**config.mk**
```make
export PLATFORM = asap7
export DESIGN_NAME = portal_output_arbiter
export DESIGN_NICKNAME = d
export VERILOG_FILES = /design/src/rtl/portal_output_arbiter.sv
export SDC_FILE = /design/constraint.sdc
export NUM_CORES = 1
export LEC_CHECK = 0
export ABC_CLOCK_PERIOD_IN_PS = 900
export BUFFER_PORTS_ARGS = -buffer_cell BUFx4_ASAP7_75t_R
export CORE_MARGIN = 3
export CORE_UTILIZATION = 25
export CORNER = WC
export DETAILED_ROUTE_END_ITERATION = 10
export PLACE_DENSITY_LB_ADDON = 0.08
export REMOVE_ABC_BUFFERS = 1
export SYNTH_ARGS = -nofsm -noshare
export SYNTH_HDL_FRONTEND = slang
export SYNTH_SLANG_ARGS = --single-unit
```
**constraint.sdc**
```tcl
# times in ps, capacitances in fF
create_clock -name CLK -period 900 [get_ports CLK]
set_input_delay 270 -clock CLK [delete_from_list [all_inputs] [get_ports CLK]]
set_output_delay 270 -clock CLK [all_outputs]
set_load 1 [all_outputs]
```
**src/rtl/portal_output_arbiter.sv**
```systemverilog
// Portal output arbiter: per-channel holding registers feed a round-robin
// arbiter that pushes tagged words ({channel+1, payload}) into a small FIFO
// drained by the downstream pipe. Tag 0 is never produced.
module portal_output_arbiter #(
  parameter int NCH    = 4,
  parameter int DATA_W = 64,
  parameter int DEPTH  = 4,
  parameter int TAG_W  = 8
) (
  input  logic                     CLK,
  input  logic                     nRST,
  input  logic [NCH-1:0]           meth__ENA,
  input  logic [NCH*DATA_W-1:0]    meth_v,
  output logic [NCH-1:0]           meth__RDY,
  output logic                     pipe_enq__ENA,
  output logic [TAG_W+DATA_W-1:0]  pipe_enq_v,
  input  logic                     pipe_enq__RDY,
  output logic [$clog2(DEPTH):0]   count
);

  localparam int PTR_W = $clog2(DEPTH);
  localparam int CNT_W = PTR_W + 1;
  localparam int IDX_W = $clog2(NCH);

  logic [NCH-1:0]              hold_valid;
  logic [DATA_W-1:0]           hold_data [NCH];

  logic [IDX_W-1:0]            rr_ptr;
  logic [IDX_W-1:0]            rr_next;
  logic [NCH-1:0]              grant;
  logic [IDX_W-1:0]            grant_idx;
  logic                        push;
  logic [TAG_W+DATA_W-1:0]     push_word;

  logic [TAG_W+DATA_W-1:0]     mem [DEPTH];
  logic [PTR_W-1:0]            wr_ptr;
  logic [PTR_W-1:0]            rd_ptr;
  logic                        full;
  logic                        pop;
  logic [NCH-1:0]              accept;

  assign full          = (count == CNT_W'(DEPTH));
  assign pipe_enq__ENA = nRST & (count != '0);
  assign pipe_enq_v    = mem[rd_ptr];
  assign pop           = pipe_enq__ENA & pipe_enq__RDY;
  assign meth__RDY     = {NCH{nRST}} & (~hold_valid | grant);
  assign accept        = meth__ENA & meth__RDY;

  // Stage: combinational round-robin grant from registered state
  always_comb begin
    int unsigned j;
    grant     = '0;
    grant_idx = '0;
    push      = 1'b0;
    j         = 0;
    if (!full) begin
      for (int k = 0; k < NCH; k++) begin
        j = (int'(rr_ptr) + k) % NCH;
        if (!push && hold_valid[j]) begin
          push      = 1'b1;
          grant[j]  = 1'b1;
          grant_idx = IDX_W'(j);
        end
      end
    end
    rr_next   = (int'(grant_idx) == NCH - 1) ? '0 : grant_idx + IDX_W'(1);
    push_word = {TAG_W'(grant_idx) + TAG_W'(1), hold_data[grant_idx]};
  end

  // Stage: control registers (hold flags, rr pointer, FIFO pointers, count)
  always_ff @(posedge CLK) begin
    if (!nRST) begin
      hold_valid <= '0;
      rr_ptr     <= '0;
      wr_ptr     <= '0;
      rd_ptr     <= '0;
      count      <= '0;
    end else begin
      for (int i = 0; i < NCH; i++) begin
        if (accept[i]) begin
          hold_valid[i] <= 1'b1;
        end else if (grant[i]) begin
          hold_valid[i] <= 1'b0;
        end
      end
      if (push) begin
        rr_ptr <= rr_next;
        wr_ptr <= wr_ptr + PTR_W'(1);
      end
      if (pop) begin
        rd_ptr <= rd_ptr + PTR_W'(1);
      end
      case ({push, pop})
        2'b10:   count <= count + CNT_W'(1);
        2'b01:   count <= count - CNT_W'(1);
        default: count <= count;
      endcase
    end
  end

  // Stage: datapath storage (payload capture, FIFO write), not reset
  always_ff @(posedge CLK) begin
    for (int i = 0; i < NCH; i++) begin
      if (accept[i]) begin
        hold_data[i] <= meth_v[i*DATA_W +: DATA_W];
      end
    end
    if (push) begin
      mem[wr_ptr] <= push_word;
    end
  end

endmodule
```
==> flow_metrics.py, run 1 <==
metrics = {
    "synthesis": {
        "synth-seq-cells": 539,
        "synth.avg_cell_area_um2": 0.143,
        "async_flop_share": 0,
        "yosysWarnings": 1,
        "seq_area_frac_synth": 0.431,
        "syn_inst": 2546,
        "syn_area_um2": 365,
        "synthFlopType": "DFFHQNx1",
        "netlist.area_leader.share": 0.431,
        "ys_top_cells_by_area": "DFFHQNx1 (43%), OA222x2 (12%), NAND2x1 (6.6%), OAI22x1 (5.1%), AOI21x1 (4.2%)",
        "yosysTopAreaCell": "DFFHQNx1",
        "synth.distinct_cells": 37,
    },
    "worst_setup_path": {
        "cp_slowest_cell": "DFFHQNx1",
        "crit_top_cell": "INVx1",
        "end_kind": "output pin",
        "critical_path.max_stage_delay_ps": 99,
        "critPathKind": "reg -> out",
        "critical_path.cell_chain": "INVx1 -> AOI221x1 -> OA211x2 -> AO21x1 -> NAND2x1 -> INVx1 -> BUFx4",
        "r2r-start": "hold_valid[0]$_SDFFE_PN0P_",
        "cp.buffers_inverters": 3,
        "reg2reg_to": "mem[1][37]$_DFFE_PP_",
        "critical_path_arrival_ps": 595,
        "rr_worst_depth": 8,
        "cp_top_family": "compound AO/OA/AOI/OAI gates",
        "crit_required_ps": 630,
        "reg2reg_slack_ps": 165,
        "startpoint_type": "register",
        "crit_path_max_fanout": 9,
    },
    "min_path": {
        "min_path_cells": 1,
        "hp-class": "reg -> reg",
        "hold_path_end": "hold_data[3][2]$_DFFE_PP_",
        "min_from": "hold_data[3][2]$_DFFE_PP_",
    },
    "floorplan": {
        "die_w_um": 44.2,
        "start_util": 0.253,
        "die_y_um": 44.2,
        "num_rows": 140,
        "pin_count": 343,
        "die_area_um2": 1950,
        "placeableCoreArea_um2": 1440,
    },
    "clock_network": {
        "htreeDepth": 2,
        "clk_latency_ps": 141,
        "cts_root_buffer": "BUFx8",
        "clockBufferDepth": 3,
        "postCtsHoldBufs": 0,
        "clk_pin_slew_ps": 23,
        "cts.sinks": 539,
        "cts_tree": "done",
        "cts_buffers": 36,
    },
    "outcome": {
        "status": "complete, no violations",
    },
    "pwr": {
        "combPwrFrac": 0.349,
        "p_sw_w": 0.000696,
        "seqPwrFrac": 0.445,
        "p_per_area_nw_per_um2": 5580,
        "swShare": 0.304,
        "p_int_w": 0.00159,
        "max-vdd-ir-drop_mv": 1.73,
        "p_leak_nw": 4740,
        "p_clk_frac": 0.206,
    },
    "route": {
        "post-route-drc-count": 0,
        "antenna_left": 0,
        "drt-total-wl_um": 12700,
        "viasPerCell": 8.56,
        "wl_per_cell_um": 4.04,
        "vias": 26914,
        "dr.pass1.iters": 4,
        "drt_iter0_drc": 557,
    },
    "timing": {
        "finalCriticalPeriod_ps": 865,
        "finalHoldViolations": 0,
        "slew_headroom": 0.139,
        "setup_viol": 0,
        "drv_slew": 0,
        "max_freq_mhz": 1160,
        "fin_ws_ps": 34.5,
        "clock_skew_ps": 14.0,
        "tightest_slew_ps": 276,
        "rsz0062_at_grt": "false",
        "period_share": 0.962,
    },
    "final_layout": {
        "area_growth_syn_to_layout_pct": 12.7,
        "design_area_um2": 411,
        "final_cell_mix": "DFFHQNx1 (535), BUFx4 (337), INVx1 (276), NAND2x1 (276), OA222x2 (252)",
        "utilization": 0.285,
        "antenna_cells": 0,
        "nets": 3029,
        "fin_cells": 3143,
        "layout_commonest_cell": "DFFHQNx1",
        "layout-drive-gt1-share": 0.375,
    },
    "placement": {
        "placed_cells": 3077,
        "numPortBuffers": 337,
        "place_ws_ps": 162,
        "dpl_cell_area_um2": 396,
        "dp_hpwl_um": 8240,
        "gp_congestion": 0.537,
    },
    "global_routing": {
        "grt_max_degree": 68,
        "grt_pass1_wl_um": 17300,
        "grt_pass1_vias": 24168,
        "gr-total-overflow": 0,
        "grtUsageTotal": 0.0746,
    },
    "job": {
        "drv_cap": 0,
    },
}
-- state kept, by name, indices dropped and copies added, names as in the netlist, named ones only --
name	cells
hold_data	256
rr_ptr	2
count	3
rd_ptr	2
hold_valid	4
wr_ptr	2
mem	268
-- routing by layer --
| layer | routed length, um | track usage | share of wire |
|---|---|---|---|
| M7 | 0 | 0 | 0 |
| M6 | 0 | 0 | 0 |
| M4 | 1290 | 0.0283 | 0.10 |
| M5 | 625 | 0.0234 | 0.049 |
| M3 | 5620 | 0.140 | 0.44 |
| M2 | 5170 | 0.173 | 0.41 |
-- cells in the mapped netlist (3+ instances only) --
library cell	count
OAI22x1	128
BUFx3	34
OR2x2	3
AO21x1	156
OA21x2	77
OAI21x1	4
AND2x4	44
AOI21x1	132
XNOR2x2	3
INVx2	3
OA222x2	252
AND2x2	96
OA211x2	71
NAND2x1	276
AOI221x1	3
BUFx6f	11
NOR2x2	3
AND3x1	7
OR3x1	5
AND4x1	3
BUFx2	174
INVx1	277
AO22x1	64
DFFHQNx1	539
AO221x1	3
NOR2x1	145
BUFx4f	9
NAND2x2	4
BUFx12f	12
-- how the worst max path moves through the flow --
stage,from,to,slack (ps),cells past startpoint
4_1_cts,hold_valid[3]$_SDFFE_PN0P_,meth__RDY[1],7,6
5_1_grt,hold_valid[0]$_SDFFE_PN0P_,meth__RDY[1],2,7
3_5_place_dp,nRST,pipe_enq__ENA,162,4
3_3_place_gp,nRST,pipe_enq__ENA,163,4
6_report,hold_valid[0]$_SDFFE_PN0P_,meth__RDY[1],35,7
2_1_floorplan,register,pipe_enq_v[0],-1086,2
-- cell type report --
cell class	count	area, um^2
inverters	280	12.3
fillers	6302	1030
clock inverters	11	1.28
clock buffers	53	13.6
multi-input cells	1485	174
repair buffers	419	42.5
tie cells	5	0.219
well taps	351	10.2
flip-flops and latches	539	157
-- stage by stage --
step | hold WS [ps] | power [W] | setup TNS, ps
2_1_floorplan | 72.9 | 0.00163 | -133513
6_report | 75.9 | 0.00229 | 0
4_1_cts | 76.1 | 0.00231 | 0
5_1_grt | 76.9 | 0.00238 | 0
3_5_place_dp | 75.8 | 0.00184 | 0
3_3_place_gp | 75.2 | 0.00184 | 0
-- logic make-up (layout without fill, tap and decap cells) --
logic type             count (synthesis)  after routing  share of synthesized area
flip-flops                           539            539                      0.431
other                                  1              5                   0.000120
XOR/XNOR                               3              3                    0.00132
AND/OR/NAND/NOR                      588            588                      0.150
AO/OA/AOI/OAI                        894            894                      0.325
buffers and inverters                521            763                     0.0929
-- power by group through the flow --
stage          Sequential (W)  Combinational (W)  Clock (W)
4_1_cts               0.00102           0.000809   0.000479
6_report              0.00102           0.000799   0.000472
3_3_place_gp          0.00104           0.000800          0
2_1_floorplan         0.00103           0.000601          0
5_1_grt               0.00103           0.000846   0.000497
3_5_place_dp          0.00104           0.000804          0
-- what timing repair did --
action,4_1_cts,5_1_grt
gates resized for setup,0,2
setup buffers,0,2
setup endpoints to repair,0,14
(Power assumes the default switching activity.)
==> run 2, diff against run 1 <==
- ABC_AREA: unset -> 1
==> run 2 against run 1 <==
Net effect: non-clock buffer count up 60; clock skew up 0.25 ps; sequential power up 13%; register-to-register slack worse by 70 ps; cell count up 29%; largest power group is now combinational logic; highest routed layer unchanged.
==> flow_metrics.py, run 2 <==
metrics = {
    "timing": {
        "period_share": 0.984,
        "max_freq_mhz": 1130,
        "finalHoldViolations": 0,
        "finalCriticalPeriod_ps": 885,
        "clock_skew_ps": 14.3,
        "rsz0062_at_grt": "true",
        "setup_viol": 0,
        "tightest_slew_ps": 261,
        "fin_tns_setup_ps": 0,
        "slew_headroom": 0.185,
        "drv_slew": 0,
    },
    "floorplan": {
        "start_util": 0.253,
        "placeableCoreArea_um2": 1640,
        "num_rows": 149,
        "die_w_um": 46.7,
        "die_area_um2": 2180,
        "pin_count": 343,
        "die_y_um": 46.7,
    },
    "worst_setup_path": {
        "r2r-start": "rr_ptr[0]$_SDFFE_PN0P_",
        "crit_required_ps": 630,
        "critPathKind": "reg -> out",
        "startpoint": "rr_ptr[0]$_SDFFE_PN0P_",
        "critical_path.cell_chain": "BUFx3 -> XNOR2x2 -> OAI21x1 -> BUFx3 -> NAND2x1 -> NOR2x1 -> AOI21x1 -> NAND2x1 -> OAI21x1 -> AOI21x1 -> BUFx4f",
        "startpoint_type": "register",
        "critical_path_arrival_ps": 615,
        "critical_path.max_stage_delay_ps": 91,
        "cp_slowest_cell": "DFFHQNx1",
        "crit_path_max_fanout": 4,
        "end_kind": "output pin",
    },
    "route": {
        "dr.pass1.iters": 4,
        "drt-total-wl_um": 13300,
        "drt_iter0_drc": 290,
        "post-route-drc-count": 0,
        "vias": 28291,
        "wl_per_cell_um": 3.28,
        "viasPerCell": 7.00,
        "antenna_left": 0,
    },
    "global_routing": {
        "gr-total-overflow": 0,
        "grtUsageTotal": 0.0715,
        "grt_max_degree": 68,
        "grt_pass1_wl_um": 18500,
        "grt_pass1_vias": 26352,
    },
    "clock_network": {
        "clk_pin_slew_ps": 22,
        "htreeDepth": 2,
        "cts_tree": "done",
        "clockBufferDepth": 3,
        "clk_latency_ps": 139,
        "cts.sinks": 539,
        "cts_buffers": 38,
        "postCtsHoldBufs": 0,
        "cts_root_buffer": "BUFx8",
    },
    "final_layout": {
        "antenna_cells": 0,
        "fillers": 7756,
        "top_regs": "mem (268), hold_data (256), hold_valid (4)",
        "top_register": "mem",
        "layout-drive-gt1-share": 0.217,
        "final_cell_mix": "DFFHQNx1 (537), NAND2x1 (488), INVx1 (471)",
        "area_growth_syn_to_layout_pct": 14.2,
        "nets": 3905,
        "largest_register_ffs": 268,
        "design_area_um2": 474,
        "layout_commonest_cell": "DFFHQNx1",
    },
    "synthesis": {
        "synth.distinct_cells": 27,
        "yosysTopAreaCell": "DFFHQNx1",
        "synth-xor-area-share": 0.000774,
        "synth.most_common_cell": "DFFHQNx1",
        "seq_area_frac_synth": 0.379,
        "synth-seq-cells": 539,
        "syn_inst": 3368,
        "synth.top_cells.by_count": "DFFHQNx1 (539), NAND2x1 (491), INVx1 (483)",
        "synth_comb_area_leader": "compound AO/OA/AOI/OAI gates",
        "netlist.area_leader.share": 0.379,
        "synth_fa_ha_area_frac": 0,
        "synth_compound_area_frac": 0.290,
        "synthFlopType": "DFFHQNx1",
        "ys_top_cells_by_area": "DFFHQNx1 (38%), OAI21x1 (11%), AOI21x1 (11%), NAND2x1 (10%), AO21x1 (6.0%)",
        "yosysWarnings": 1,
        "yosys.area_share.simple": 0.232,
        "async_flop_share": 0,
        "synth.avg_cell_area_um2": 0.123,
        "syn_area_um2": 415,
    },
    "outcome": {
        "status": "complete, no violations",
    },
    "pwr": {
        "p_leak_nw": 5120,
        "finalPower_w": 0.00378,
        "p_per_area_nw_per_um2": 7990,
        "max-vdd-ir-drop_mv": 4.67,
    },
    "min_path": {
        "hp-class": "reg -> reg",
        "min_from": "hold_data[3][7]$_DFFE_PP_",
    },
    "placement": {
        "dpl_cell_area_um2": 453,
        "numPortBuffers": 337,
        "dp_hpwl_um": 9330,
        "gp_congestion": 0.536,
    },
    "job": {
        "drv_cap": 0,
    },
}
run 2: cell count changes in the layout (fill, tap and decap cells not counted), sizes merged, moves of 64 or more:
cell | previous run | this run
OA21 | 77 | 8
AO22 | 65 | 0
NAND3 | 1 | 133
NAND2 | 280 | 495
OA211 | 71 | 1
INV | 290 | 490
OAI21 | 4 | 405
AO21 | 156 | 284
AND2 | 140 | 204
AOI21 | 132 | 403
OAI22 | 128 | 1
BUF | 472 | 544
OA222 | 252 | 0
run 2: repair_timing:
item,in CTS,in global routing
setup buffers,22,12
cloned,1,0
endpoints found under the setup margin,50,36
pin swaps,22,14
resized for setup,21,6
run 2: path summary, 6_finish.rpt:
path,end,slack [ps],cells past startpoint
worst max register to register,mem[1][37]$_DFFE_PP_,95,18
worst min-delay path,hold_data[3][7]$_DFFE_PP_,92,3
worst min register to register,hold_data[3][7]$_DFFE_PP_,92,3
worst max-delay path,meth__RDY[2],15,11
run 2: stage by stage:
step                 util  worst slack [ps]  std cells  hold slack, ps
finish              0.290              14.7       4044            91.7
global route        0.290             -22.4       4044            95.1
CTS                 0.289             -8.64       4031            92.3
detailed placement  0.277              76.1       3939            92.2
global placement    0.277              72.0       3939            91.8
floorplan               -             -1959       3123            90.3
run 2: logic make-up (layout without fill, tap and decap cells):
logic type | Yosys count | after routing
AO/OA/AOI/OAI | 1103 | 1103
other | 1 | 5
AND/OR/NAND/NOR | 987 | 987
buffers and inverters | 736 | 1035
XOR/XNOR | 2 | 2
flip-flops | 539 | 539
run 2: layout make-up:
class,instances,area (um^2),share of cell area
Clock buffer,65,15.7,0.0332
Clock inverter,4,0.394,0.000831
Inverter,487,22.2,0.0468
Multi-Input combinational cell,2092,218,0.459
Sequential cell,539,157,0.332
Tap cell,373,10.9,0.0230
Tie cell,5,0.219,0.000462
Timing Repair Buffer,479,49.4,0.104
run 2: routing by layer:
layer | track usage | wire length [um] | up-vias
M5 | 0.0224 | 663 | 0
M6 | 0 | 0 | 0
M4 | 0.0213 | 825 | 289
M1 | - | - | 11181
M3 | 0.136 | 5920 | 862
M7 | 0 | 0 | -
M2 | 0.169 | 5870 | 15959
run 2: worst max-delay path, delay by kind of cell, from the launching register on:
kind                      cells  cell delay (ps)
AOI/OAI and AO/OA             4              122
xor gates and xnor gates      1               67
DFF                           1               91
and+or+nand+nor               3               67
buffers and inverters         3              128
run 2: report_power, final:
group / internal, W / switching, W
logic: 0.000793 / 0.00133
clock network: 0.000284 / 0.000219
registers: 0.00105 / 0.0000965
total: 0.00213 / 0.00165
==> run 3, diff against run 2 <==
- CTS_BUF_LIST: unset -> BUFx8_ASAP7_75t_R
==> run 3 against run 2 <==
Net effect: clock skew shrank 5.4 ps; global-route usage grew 0.10 points; largest power group unchanged; worst hold slack better by 0.24 ps.
==> flow_metrics.py, run 3 (synthesis results as in run 2) <==
metrics = {
    "clock_network": {
        "clk_latency_ps": 137,
        "cts_tree": "done",
        "htreeDepth": 3,
        "cts.sinks": 539,
        "cts_root_buffer": "BUFx8",
        "clk_pin_slew_ps": 22,
        "cts_buffers": 78,
        "clockBufferDepth": 3,
    },
    "placement": {
        "numPortBuffers": 337,
        "dp_hpwl_um": 9330,
        "placed_cells": 3939,
        "gp_congestion": 0.536,
    },
    "worst_setup_path": {
        "critical_path.cell_chain": "BUFx6f -> BUFx12f -> NOR2x1 -> INVx1 -> AOI21x1 -> NOR2x2 -> NAND3x1 -> NAND2x2 -> INVx1 -> OAI21x1 -> NAND2x1 -> INVx2 -> BUFx6f",
        "rr_worst_depth": 18,
        "crit_required_ps": 630,
        "cp_slowest_cell": "DFFHQNx1",
        "reg2reg_to": "mem[3][19]$_DFFE_PP_",
        "r2r-start": "rr_ptr[0]$_SDFFE_PN0P_",
        "critPathKind": "reg -> out",
        "reg2reg_slack_ps": 95,
        "critical_path_arrival_ps": 610,
        "crit_path_max_fanout": 5,
        "startpoint_type": "register",
        "critical_path.max_stage_delay_ps": 92,
        "end_kind": "output pin",
    },
    "timing": {
        "finalHoldViolations": 0,
        "clock_skew_ps": 8.87,
        "drv_slew": 0,
        "slew_headroom": 0.187,
        "fin_tns_setup_ps": 0,
        "holdWs_ps": 91.9,
        "max_freq_mhz": 1140,
        "rsz0062_at_grt": "true",
        "setup_viol": 0,
        "finalCriticalPeriod_ps": 880,
        "period_share": 0.978,
        "tightest_slew_ps": 260,
    },
    "global_routing": {
        "grtUsageTotal": 0.0726,
        "grt_pass1_vias": 26809,
        "gr-total-overflow": 0,
        "grt_max_degree": 68,
        "grt_pass1_wl_um": 18700,
    },
    "route": {
        "drt_iter0_drc": 288,
        "wl_per_cell_um": 3.26,
        "post-route-drc-count": 0,
        "route.m4.wl_um": 878,
        "dr.pass1.iters": 4,
        "viasPerCell": 6.98,
        "antenna_left": 0,
        "drt-total-wl_um": 13400,
        "wl_m2_um": 5860,
        "vias": 28703,
        "wl_m3_um": 5910,
    },
    "floorplan": {
        "die_area_um2": 2180,
        "die_y_um": 46.7,
        "placeableCoreArea_um2": 1640,
        "num_rows": 149,
        "die_w_um": 46.7,
        "start_util": 0.253,
        "pin_count": 343,
    },
    "final_layout": {
        "nets": 3945,
        "fin_cells": 4110,
        "fillers": 7823,
        "layout-drive-gt1-share": 0.220,
        "antenna_cells": 0,
        "top_regs": "mem (268), hold_data (256), hold_valid (4)",
        "area_growth_syn_to_layout_pct": 14.8,
        "multiInputGateArea_um2": 218,
        "layout.area.seq_um2": 157,
        "utilization": 0.291,
        "layout_commonest_cell": "DFFHQNx1",
        "top_register": "mem",
        "final_cell_mix": "DFFHQNx1 (537), INVx1 (508), NAND2x1 (488)",
        "largest_register_ffs": 268,
    },
    "min_path": {
        "hp-class": "reg -> reg",
        "min_path_cells": 3,
        "min_from": "hold_data[3][7]$_DFFE_PP_",
        "hold_path_end": "hold_data[3][7]$_DFFE_PP_",
    },
    "pwr": {
        "max-vdd-ir-drop_mv": 4.63,
        "p_leak_nw": 5110,
        "p_per_area_nw_per_um2": 7950,
        "finalPower_w": 0.00378,
    },
    "outcome": {
        "status": "complete, no violations",
    },
    "job": {
        "drv_cap": 0,
    },
}
==> run 3: worst max-delay path, delay by kind of cell (launching register included) <==
kind,cells,cell delay (ps)
AND/OR/NAND/NOR,5,150
flip-flops,1,92
AO/OA/AOI/OAI,2,47
buffers and inverters,6,178
==> run 3: cell type report <==
| type | count | area share |
|---|---|---|
| clock buffer | 93 | 0.0342 |
| clock inverter | 42 | 0.00429 |
| timing repair buffer | 479 | 0.104 |
| tie | 5 | 0.000460 |
| tap | 373 | 0.0229 |
| sequential | 539 | 0.330 |
| inverter | 487 | 0.0466 |
| multi-input combinational | 2092 | 0.457 |
==> run 3: report_power, final <==
part / internal (W) / switching [W]
clock: 0.000280 / 0.000220
combinational: 0.000794 / 0.00133
sequential: 0.00105 / 0.0000965
==> run 3: how the worst max path moves through the flow <==
| stage | startpoint | to | slack (ps) |
|---|---|---|---|
| floorplan | rr_ptr[0]$_SDFFE_PN0P_ | mem[2][66]$_DFFE_PP_ | -1959 |
| global placement | rr_ptr[0]$_SDFFE_PN0P_ | meth__RDY[1] | 72 |
| detailed placement | rr_ptr[0]$_SDFFE_PN0P_ | meth__RDY[1] | 76 |
| CTS | rr_ptr[0]$_SDFFE_PN0P_ | meth__RDY[3] | -13 |
| global route | rr_ptr[0]$_SDFFE_PN0P_ | meth__RDY[3] | -28 |
| finish | rr_ptr[0]$_SDFFE_PN0P_ | meth__RDY[3] | 20 |
==> run 3: timing repair <==
item                       in CTS  in global routing
setup buffers                  22                 12
setup endpoints to repair      50                 40
hold buffers                    0                  0
gates cloned                    1                  0
pin swaps                      22                 14
resized for setup              21                  6
==> run 3: layer usage <==
metal	share of wire	track usage
M7	0	0
M6	0	0
M5	0.056	0.0254
M4	0.066	0.0246
M3	0.44	0.135
M2	0.44	0.169
==> run 3: metrics by stage <==
stage | setup WS, ps | cell area, um^2
finish | 19.7 | 476
floorplan | -1959 | 396
detailed placement | 76.1 | 453
global placement | 72.0 | 453
global route | -27.5 | 476
CTS | -13.0 | 474
